`src/rtl/rinv_qt_pkg.sv`:
```
// Shared types and the fixed 18-step MAC schedule for the R^-1 * Q^T multiplier.
package rinv_qt_pkg;

    localparam int DEFAULT_WORD_LENGTH     = 16;
    localparam int DEFAULT_FRACTION_LENGTH = 12;
    localparam int STEPS                   = 18;

    typedef enum logic [1:0] {
        IDLE,
        MAC,
        DONE
    } state_t;

    typedef struct packed {
        logic [1:0] row;
        logic [1:0] col;
        logic [1:0] k;
        logic       last;
    } sched_t;

    // Column-major walk; each row only visits k >= row, skipping R^-1's zeros.
    localparam sched_t SCHEDULE [STEPS] = '{
        '{2'd0, 2'd0, 2'd0, 1'b0}, '{2'd0, 2'd0, 2'd1, 1'b0}, '{2'd0, 2'd0, 2'd2, 1'b1},
        '{2'd1, 2'd0, 2'd1, 1'b0}, '{2'd1, 2'd0, 2'd2, 1'b1}, '{2'd2, 2'd0, 2'd2, 1'b1},
        '{2'd0, 2'd1, 2'd0, 1'b0}, '{2'd0, 2'd1, 2'd1, 1'b0}, '{2'd0, 2'd1, 2'd2, 1'b1},
        '{2'd1, 2'd1, 2'd1, 1'b0}, '{2'd1, 2'd1, 2'd2, 1'b1}, '{2'd2, 2'd1, 2'd2, 1'b1},
        '{2'd0, 2'd2, 2'd0, 1'b0}, '{2'd0, 2'd2, 2'd1, 1'b0}, '{2'd0, 2'd2, 2'd2, 1'b1},
        '{2'd1, 2'd2, 2'd1, 1'b0}, '{2'd1, 2'd2, 2'd2, 1'b1}, '{2'd2, 2'd2, 2'd2, 1'b1}
    };

endpackage

```
`src/rtl/fixed_point_mac.sv`:
```
// Signed multiply-accumulate with round/shift/saturate write-back value.
// Macro RINV_QT_ROUND_EN selects round-half-up instead of truncation.
module fixed_point_mac
    import rinv_qt_pkg::*;
#(
    parameter int wordLength     = DEFAULT_WORD_LENGTH,
    parameter int fractionLength = DEFAULT_FRACTION_LENGTH
) (
    input  logic                         clk,
    input  logic                         reset,
    input  logic                         clear,
    input  logic                         en,
    input  logic                         last,
    input  logic signed [wordLength-1:0] a,
    input  logic signed [wordLength-1:0] b,
    output logic signed [wordLength-1:0] result
);

    localparam int PROD_W = 2 * wordLength;
    localparam int ACC_W  = 2 * wordLength + 2;

    localparam logic signed [ACC_W-1:0] SAT_MAX =
        {{(ACC_W - wordLength + 1){1'b0}}, {(wordLength - 1){1'b1}}};
    localparam logic signed [ACC_W-1:0] SAT_MIN =
        {{(ACC_W - wordLength + 1){1'b1}}, {(wordLength - 1){1'b0}}};

    logic signed [ACC_W-1:0]  acc;
    logic signed [PROD_W-1:0] product;
    logic signed [ACC_W-1:0]  sum;
    logic signed [ACC_W-1:0]  biased;
    logic signed [ACC_W-1:0]  shifted;

    assign product = PROD_W'(a) * PROD_W'(b);
    assign sum     = acc + ACC_W'(product);

`ifdef RINV_QT_ROUND_EN
    localparam logic signed [ACC_W-1:0] ROUND_BIAS = ACC_W'(1) <<< (fractionLength - 1);
    assign biased = sum + ROUND_BIAS;
`else
    assign biased = sum;
`endif

    assign shifted = biased >>> fractionLength;

    always_comb begin
        result = shifted[wordLength-1:0];
        if (shifted > SAT_MAX) begin
            result = {1'b0, {(wordLength - 1){1'b1}}};
        end else if (shifted < SAT_MIN) begin
            result = {1'b1, {(wordLength - 1){1'b0}}};
        end
    end

    // The accumulator self-clears after each element's final term.
    always_ff @(posedge clk) begin
        if (reset || clear) begin
            acc <= '0;
        end else if (en) begin
            acc <= last ? '0 : sum;
        end
    end

endmodule

```
`src/rtl/matrix3x3_rinv_qt_multiply.sv`:
```
// A^-1 = R^-1 * Q^T using one shared MAC over a fixed 18-step schedule.
// Build option RINV_QT_ROUND_EN (in fixed_point_mac) enables rounding.
module matrix3x3_rinv_qt_multiply
    import rinv_qt_pkg::*;
#(
    parameter int wordLength     = DEFAULT_WORD_LENGTH,
    parameter int fractionLength = DEFAULT_FRACTION_LENGTH
) (
    input  logic                         clk,
    input  logic                         reset,
    input  logic                         start,
    input  logic signed [wordLength-1:0] R11_inv,
    input  logic signed [wordLength-1:0] R12_inv,
    input  logic signed [wordLength-1:0] R13_inv,
    input  logic signed [wordLength-1:0] R22_inv,
    input  logic signed [wordLength-1:0] R23_inv,
    input  logic signed [wordLength-1:0] R33_inv,
    input  logic signed [wordLength-1:0] Q11,
    input  logic signed [wordLength-1:0] Q12,
    input  logic signed [wordLength-1:0] Q13,
    input  logic signed [wordLength-1:0] Q21,
    input  logic signed [wordLength-1:0] Q22,
    input  logic signed [wordLength-1:0] Q23,
    input  logic signed [wordLength-1:0] Q31,
    input  logic signed [wordLength-1:0] Q32,
    input  logic signed [wordLength-1:0] Q33,
    output logic signed [wordLength-1:0] A11,
    output logic signed [wordLength-1:0] A12,
    output logic signed [wordLength-1:0] A13,
    output logic signed [wordLength-1:0] A21,
    output logic signed [wordLength-1:0] A22,
    output logic signed [wordLength-1:0] A23,
    output logic signed [wordLength-1:0] A31,
    output logic signed [wordLength-1:0] A32,
    output logic signed [wordLength-1:0] A33,
    output logic                         busy,
    output logic                         done
);

    state_t state, state_next;
    logic [4:0] step;
    sched_t sched;
    logic capture;
    logic mac_en;
    logic signed [wordLength-1:0] mac_result;

    // Lower triangle of rinv_r is never written and stays zero.
    logic signed [wordLength-1:0] rinv_r [3][3];
    logic signed [wordLength-1:0] q_r    [3][3];
    logic signed [wordLength-1:0] a_r    [3][3];

    assign sched   = SCHEDULE[step];
    assign capture = (state == IDLE) && start;
    assign mac_en  = (state == MAC);

    always_ff @(posedge clk) begin
        if (reset) begin
            state <= IDLE;
        end else begin
            state <= state_next;
        end
    end

    always_comb begin
        state_next = state;
        case (state)
            IDLE:    if (start) state_next = MAC;
            MAC:     if (step == 5'(STEPS - 1)) state_next = DONE;
            DONE:    state_next = IDLE;
            default: state_next = IDLE;
        endcase
    end

    fixed_point_mac #(
        .wordLength     (wordLength),
        .fractionLength (fractionLength)
    ) u_mac (
        .clk    (clk),
        .reset  (reset),
        .clear  (capture),
        .en     (mac_en),
        .last   (sched.last),
        .a      (rinv_r[sched.row][sched.k]),
        .b      (q_r[sched.col][sched.k]),
        .result (mac_result)
    );

    always_ff @(posedge clk) begin
        if (reset) begin
            step <= '0;
            for (int i = 0; i < 3; i++) begin
                for (int j = 0; j < 3; j++) begin
                    rinv_r[i][j] <= '0;
                    q_r[i][j]    <= '0;
                    a_r[i][j]    <= '0;
                end
            end
        end else begin
            if (capture) begin
                step         <= '0;
                rinv_r[0][0] <= R11_inv;
                rinv_r[0][1] <= R12_inv;
                rinv_r[0][2] <= R13_inv;
                rinv_r[1][1] <= R22_inv;
                rinv_r[1][2] <= R23_inv;
                rinv_r[2][2] <= R33_inv;
                q_r[0][0] <= Q11; q_r[0][1] <= Q12; q_r[0][2] <= Q13;
                q_r[1][0] <= Q21; q_r[1][1] <= Q22; q_r[1][2] <= Q23;
                q_r[2][0] <= Q31; q_r[2][1] <= Q32; q_r[2][2] <= Q33;
            end
            if (mac_en) begin
                step <= (step == 5'(STEPS - 1)) ? '0 : step + 5'd1;
                if (sched.last) begin
                    a_r[sched.row][sched.col] <= mac_result;
                end
            end
        end
    end

    assign A11 = a_r[0][0]; assign A12 = a_r[0][1]; assign A13 = a_r[0][2];
    assign A21 = a_r[1][0]; assign A22 = a_r[1][1]; assign A23 = a_r[1][2];
    assign A31 = a_r[2][0]; assign A32 = a_r[2][1]; assign A33 = a_r[2][2];

    assign busy = (state != IDLE);
    assign done = (state == DONE);

endmodule

```
`config.mk`:
```
export PLATFORM = ihp-sg13g2
export DESIGN_NAME = matrix3x3_rinv_qt_multiply
export DESIGN_NICKNAME = d
export VERILOG_FILES = /design/src/rtl/rinv_qt_pkg.sv /design/src/rtl/fixed_point_mac.sv /design/src/rtl/matrix3x3_rinv_qt_multiply.sv
export SDC_FILE = /design/constraint.sdc
export NUM_CORES = 2
export LEC_CHECK = 0
export BUFFER_PORTS_ARGS = -buffer_cell sg13g2_buf_2
export CAP_MARGIN = 30
export CORE_ASPECT_RATIO = 0.7
export CORE_MARGIN = 30
export CORE_UTILIZATION = 60
export DETAILED_ROUTE_END_ITERATION = 8
export PLACE_DENSITY = 0.81
export SETUP_SLACK_MARGIN = 0.1
export SLEW_MARGIN = 20
export SYNTH_ARGS = -nofsm -noshare
export SYNTH_HDL_FRONTEND = slang
export SYNTH_SLANG_ARGS = --single-unit
```
`constraint.sdc`:
```
create_clock -name clk -period 6.2 [get_ports clk]
set_clock_uncertainty 0.05 [all_clocks]
set_input_delay 0.31 -clock clk [delete_from_list [all_inputs] [get_ports clk]]
set_output_delay 0.31 -clock clk [all_outputs]
set_load 0.005 [all_outputs]
```
Word-level counts from Yosys, hierarchy flattened
Memory sizes are Yosys's and may differ from the RTL's. Cells that the tools add are included.

Reduce and logical (&&, ||, !) cells: 8. $mul: 1. Shift operators: 0. Equal/unequal tests: 5. Mux-type cells: 46. Add/sub/neg operators: 2. Bitwise gates (word level): 18. Div/mod/pow operators: 0. Order comparisons: 6.

Operators by type and width (count): 2-to-1 mux 16 bit (22); 2-to-1 mux 48 bit (3); binary-select mux 16 bit (select 2 bit) (2); OR reduction 48 bit (1); adder 34 x 32 -> 34 bit (1); 2-to-1 mux 34 bit (1); demux 16 bit (select 2 bit) (1); multiplier 16 x 16 -> 32 bit (1); > comparator 22 x 16 -> 1 bit, second input constant (1); < comparator 22 x 16 -> 1 bit, second input constant (1); 2-to-1 mux 5 bit (3); OR 1 bit (15); 2-to-1 mux 7 bit (2); 2-to-1 mux 1 bit (8); greater-or-equal comparator 3 bit, second input constant (2); greater-or-equal comparator 6 bit, second input constant (1); 2-to-1 mux 2 bit (3); NOT 2 -> 3 bit (2); NOT 5 -> 6 bit (1); adder 5 x 1 -> 5 bit, second input constant (1); equality test 5 bit, second input constant (1); case mux 2 bit (2 select lines) (1); nonzero test 2 bit (2); < comparator 3 x 1 -> 1 bit, second input constant (1); 8 further kinds (9).

Bits in read-only memories: 224. Latch bits: 0. Memories: 4. Output and inout bits: 146. Bits of input ports: 243. Logic and storage cells: 93. Register bits after elaboration: 41. Bits in writable memories: 432.

Memory list: (no name shown) (depth 32, bits a word 7, read ports 1, clocked after Yosys merged registers in 0, wr ports 0, line matrix3x3_rinv_qt_multiply.sv:52) `assign sched = SCHEDULE[step];`; a_r (depth 3, bits a word 48, read ports 3, clocked after Yosys merged registers in 0, wr ports 3, line matrix3x3_rinv_qt_multiply.sv:50) `logic signed [wordLength-1:0] a_r [3][3];`; q_r (depth 3, bits a word 48, read ports 1, clocked after Yosys merged registers in 0, wr ports 3, line matrix3x3_rinv_qt_multiply.sv:49) `logic signed [wordLength-1:0] q_r [3][3];`; rinv_r (depth 3, bits a word 48, read ports 1, clocked after Yosys merged registers in 0, wr ports 3, line matrix3x3_rinv_qt_multiply.sv:48) `logic signed [wordLength-1:0] rinv_r [3][3];`.

Logic depth before layout (Yosys ltp)
Word-level depth: 14. Depth in mapped cells: 53. Depth with buffers taken out: 32.

Hierarchy
From an unflattened synthesis, not the netlist that was laid out.

Cell total of the unflattened synthesis: 4861. Area total of the unflattened synthesis: 65441.2 sq um.

Modules (own cells, without submodules): fixed_point_mac (area an instance 32961.0 sq um, sequential area each 1665.6 sq um, cells an instance 3121, times used 1); matrix3x3_rinv_qt_multiply (area an instance 32480.2 sq um, sequential area each 19154.6 sq um, cells an instance 1740, times used 1).

Least setup slack after synthesis
No wires, ideal clock.

Path type: register to register. From: register step[2]. To: memory a_r[1][38] (netlist name). Cell stages (with the launch flop): 48. Setup time: 0.127 ns. Slack: 0.549 ns. Required time: 6.023 ns. Arrival time: 5.474 ns. Period minus slack after synthesis: 5.651 ns. Buffers on the path: 16. Cell sequence: dfrbpq_1 buf_16 nor2b_2 buf_8 a221oi_1 buf_8 buf_16 buf_4 mux4_1 a221oi_1 buf_2 buf_4 o21ai_1 xor2_1 xor2_1 mux2_1 or4_1 nor3_2 [12 not listed] o21ai_1 a21oi_2 nor4_1 nor3_2 o21ai_1 buf_4 and3_2 or2_1 or4_1 buf_2 and2_1 buf_4 a21oi_2 buf_8 buf_16 buf_16 a21oi_2 o21ai_1.

RTL lines: start, declared (line matrix3x3_rinv_qt_multiply.sv:41) `logic [4:0] step;`; start signal, assigned (line matrix3x3_rinv_qt_multiply.sv:112) `step <= (step == 5'(STEPS - 1)) ? '0 : step + 5'd1;`; end, declared (line matrix3x3_rinv_qt_multiply.sv:50).

==> impl_metrics.toml <==
[grt]
maximum_number_of_pins_on_one_net_before_global_route_repair = 9
grt_pass1_wl_um = 299800
antenna_found_initial = 0
via_count_of_the_first_global_routing_pass = 42080
overflow = 0
groute.usage.overall_pct = 14.84

[timing]
max_fanout_violation_count = 0
setup_viol = 141
max_clock_freq_mhz = 155.0
finalCriticalPeriod_ns = 6.452
rsz0062_at_grt = "true"
timing.final.hold_violations = 0
finalWorstSetupSlack_ns = -0.2520
max-slew-margin-rel_pct = 66.14
period_share_pct = 104.1
slew_at_the_pin_closest_to_its_max_slew_limit_ns = 0.8490
finalSetupTns_ns = -26.21
slew_viol_final = 0

[routing]
drt_first_iter_violations = 4249
drtAntennaViolNets = 0
remaining_drc_errors = 0
metal3_length_um = 96150
metal2_length_um = 94220
wirelength_um = 213000
via_count = 46470
viasPerCell = 6.600
detailroute.wirelength.metal4_um = 18350
drt_pass1_iterations = 7
detail_route.wl_per_cell_um = 30.25

[outcome]
outcome = "finished with violations"
failed_checks = "negative setup slack"

[logic_synthesis]
syn_area_mm2 = 0.07387
synth_seq_area_share_pct = 28.19
yosysUniqueCellTypes = 41
postSynthAreaPerCell_um2 = 12.88
synth-seq-cells = 425
gate_count_of_the_mapped_netlist = 5736
synth_warnings = 3
synth-main-ff-cell = "sg13g2_dfrbpq_1"

[clock_network]
clock_pin_slew_on_the_worst_setup_and_hold_paths_ns = 0.03
clock-sinks = 425
htreeDepth = 3
clock_tree_from_tritoncts = "built"
numCtsBuffers = 63
ctsLongestPathBuffers = 3
worst_skew_pair.late_latency_ns = 0.31
cts_root_buffer = "sg13g2_buf_16"

[final_layout]
fill_cells = 5702
final_layout_size_suffix_gt1_share_pct = 13.85
fin_nets = 7283
inserted_diodes = 0
layout_commonest_cell = "sg13g2_buf_1"
area_growth_syn_to_layout_pct = 18.02
layout.cells.most_common_list = "sg13g2_buf_1 (818), sg13g2_buf_2 (579), sg13g2_o21ai_1 (578), sg13g2_nand2_1 (487), sg13g2_xnor2_1 (435)"
layout.core_utilization_pct = 71.48

[setup_path]
cp_data_arrival_time_ns = 6.59
critical-path-top-cell-by-count = "sg13g2_o21ai_1"
r2r-end = "a_r[1][33]"
critical_path_required_ns = 6.34
critPathCaptureType = "register"
ff2ff_path_depth = 48
crit_path_end = "a_r[1][33]"
rr_startpoint = "step[3]"
r2r_setup_slack_ns = -0.25
worstSetupStartpointType = "register"
worstSetupStartpoint = "step[3]"
worst-setup-path-type = "register to register"
critical_path.max_stage_delay_ns = 0.30
critical_path.slowest_cell = "sg13g2_nand4_1"
critical_path.max_fanout = 8

[job]
maxCapViolations = 0

[min_path]
worst_hold_path_type = "input pin to register"

[floorplanning]
initial_core_util_pct = 60.57
fp.dieH_um = 353.6
rows = 77
die-area_mm2 = 0.1695
io-pin-count = 389
chipWidth_um = 479.4
coreArea_mm2 = 0.1220
tap_cells = 0

[power_and_ir_drop]
vdd.ir_drop.worst_mv = 9.927
power_leakage_nw = 2756
p_per_area_mw_per_mm2 = 122.9

[placed_design]
gp_congestion = 0.6332
port_buffers = 388
place_hpwl_um = 167500
[where the power goes]
part,internal [mW],switching [mW]
clock,1.54,0.835
sequential,3.89,0.0844
combinational,1.73,2.64
[cells by family (layout without fill, tap and decap cells)]
group                     Yosys count  after routing  share of synthesized area [%]
and+or+nand+nor                  1910           1910                          22.64
AOI/OAI and AO/OA                1571           1571                          21.90
buffers and inverters            1176           2058                          13.65
xor gates and xnor gates          576            576                          11.32
DFF                               425            425                          28.19
muxes                              77             77                          2.297
other                               1            425                       0.009826
[critical path, delay by kind of cell, from the launching register on]
kind,cells,cell delay (ns)
buf+inv,16,1.78
flops,1,0.20
simple gates,14,2.04
compound gates,17,2.08
xor+xnor,1,0.16
[worst min-delay path by stage]
stage / from / to / slack (ns) / cells after the start
floorplan: a_r[1][10] / a_r[1][10] / 0.22 / 2
global placement: a_r[0][2] / a_r[0][2] / 0.22 / 2
detailed placement: a_r[2][42] / a_r[2][42] / 0.23 / 2
CTS: R23_inv[12] / rinv_r[1][12] / 0.01 / 3
global route: Q13[9] / q_r[0][9] / -0.003 / 3
finish: Q13[9] / q_r[0][9] / 0.14 / 3
[state kept, by name (all words and copies together), names as in the netlist]
| name | flops |
|---|---|
| step | 5 |
| u_mac.acc | 34 |
| q_r | 144 |
| state | 2 |
| a_r | 144 |
| rinv_r | 96 |
[through the flow]
stage                     power (mW)  area, µm²  setup slack (ns)  hold WS (ns)  cells
after floorplan                6.935      76950            0.5486        0.2200   6160
after global placement         7.742      79760          -0.07943        0.2221   6614
after detailed placement       7.843      79760           -0.2360        0.2264   6614
after CTS                      10.31      83800            0.1019       0.01245   6780
after global routing           11.11      87180           -0.4598     -0.003455   7042
final                          10.71      87180           -0.2520        0.1402   7042
[Yosys cell counts (all sizes together) (122+ instances only)]
library cell  number  share of area, %
nand3            305               3.7
nor2             376               3.8
dfrbpq           425                28
buf              766                11
nor3             122               1.6
a21oi            398               5.3
a22oi            378               5.6
nand2            507               5.0
xnor2            435               8.5
and2             129               1.6
o21ai            578               7.1
inv              410               3.0
xor2             141               2.8
[layer usage]
metal	track usage, %	vias up	share of wire [%]
Metal5	0.8013	-	2.0
Metal4	1.094	253	8.6
Metal3	25.72	3055	45
Metal2	32.31	21290	44
Metal1	-	21880	-
[cell type report]
class	instances	area, µm²	area share, %
repair buffers	1581	14580	16.73
clock buffers	66	2972	3.409
flip-flops and latches	425	20830	23.89
inverters	410	2244	2.574
tie cells	425	3084	3.538
multi-input cells	4134	43460	49.85
clock inverters	1	10.89	0.01249
[what timing repair did]
| item | 4_1_cts | 5_1_grt |
|---|---|---|
| hold buffers | 0 | 50 |
| setup endpoints to repair | 145 | 147 |
| setup buffers | 99 | 212 |
| gates resized for setup | 47 | 161 |
| pin swaps | 80 | 236 |
| hold endpoints to repair | 0 | 50 |
(Power assumes the default switching activity.)
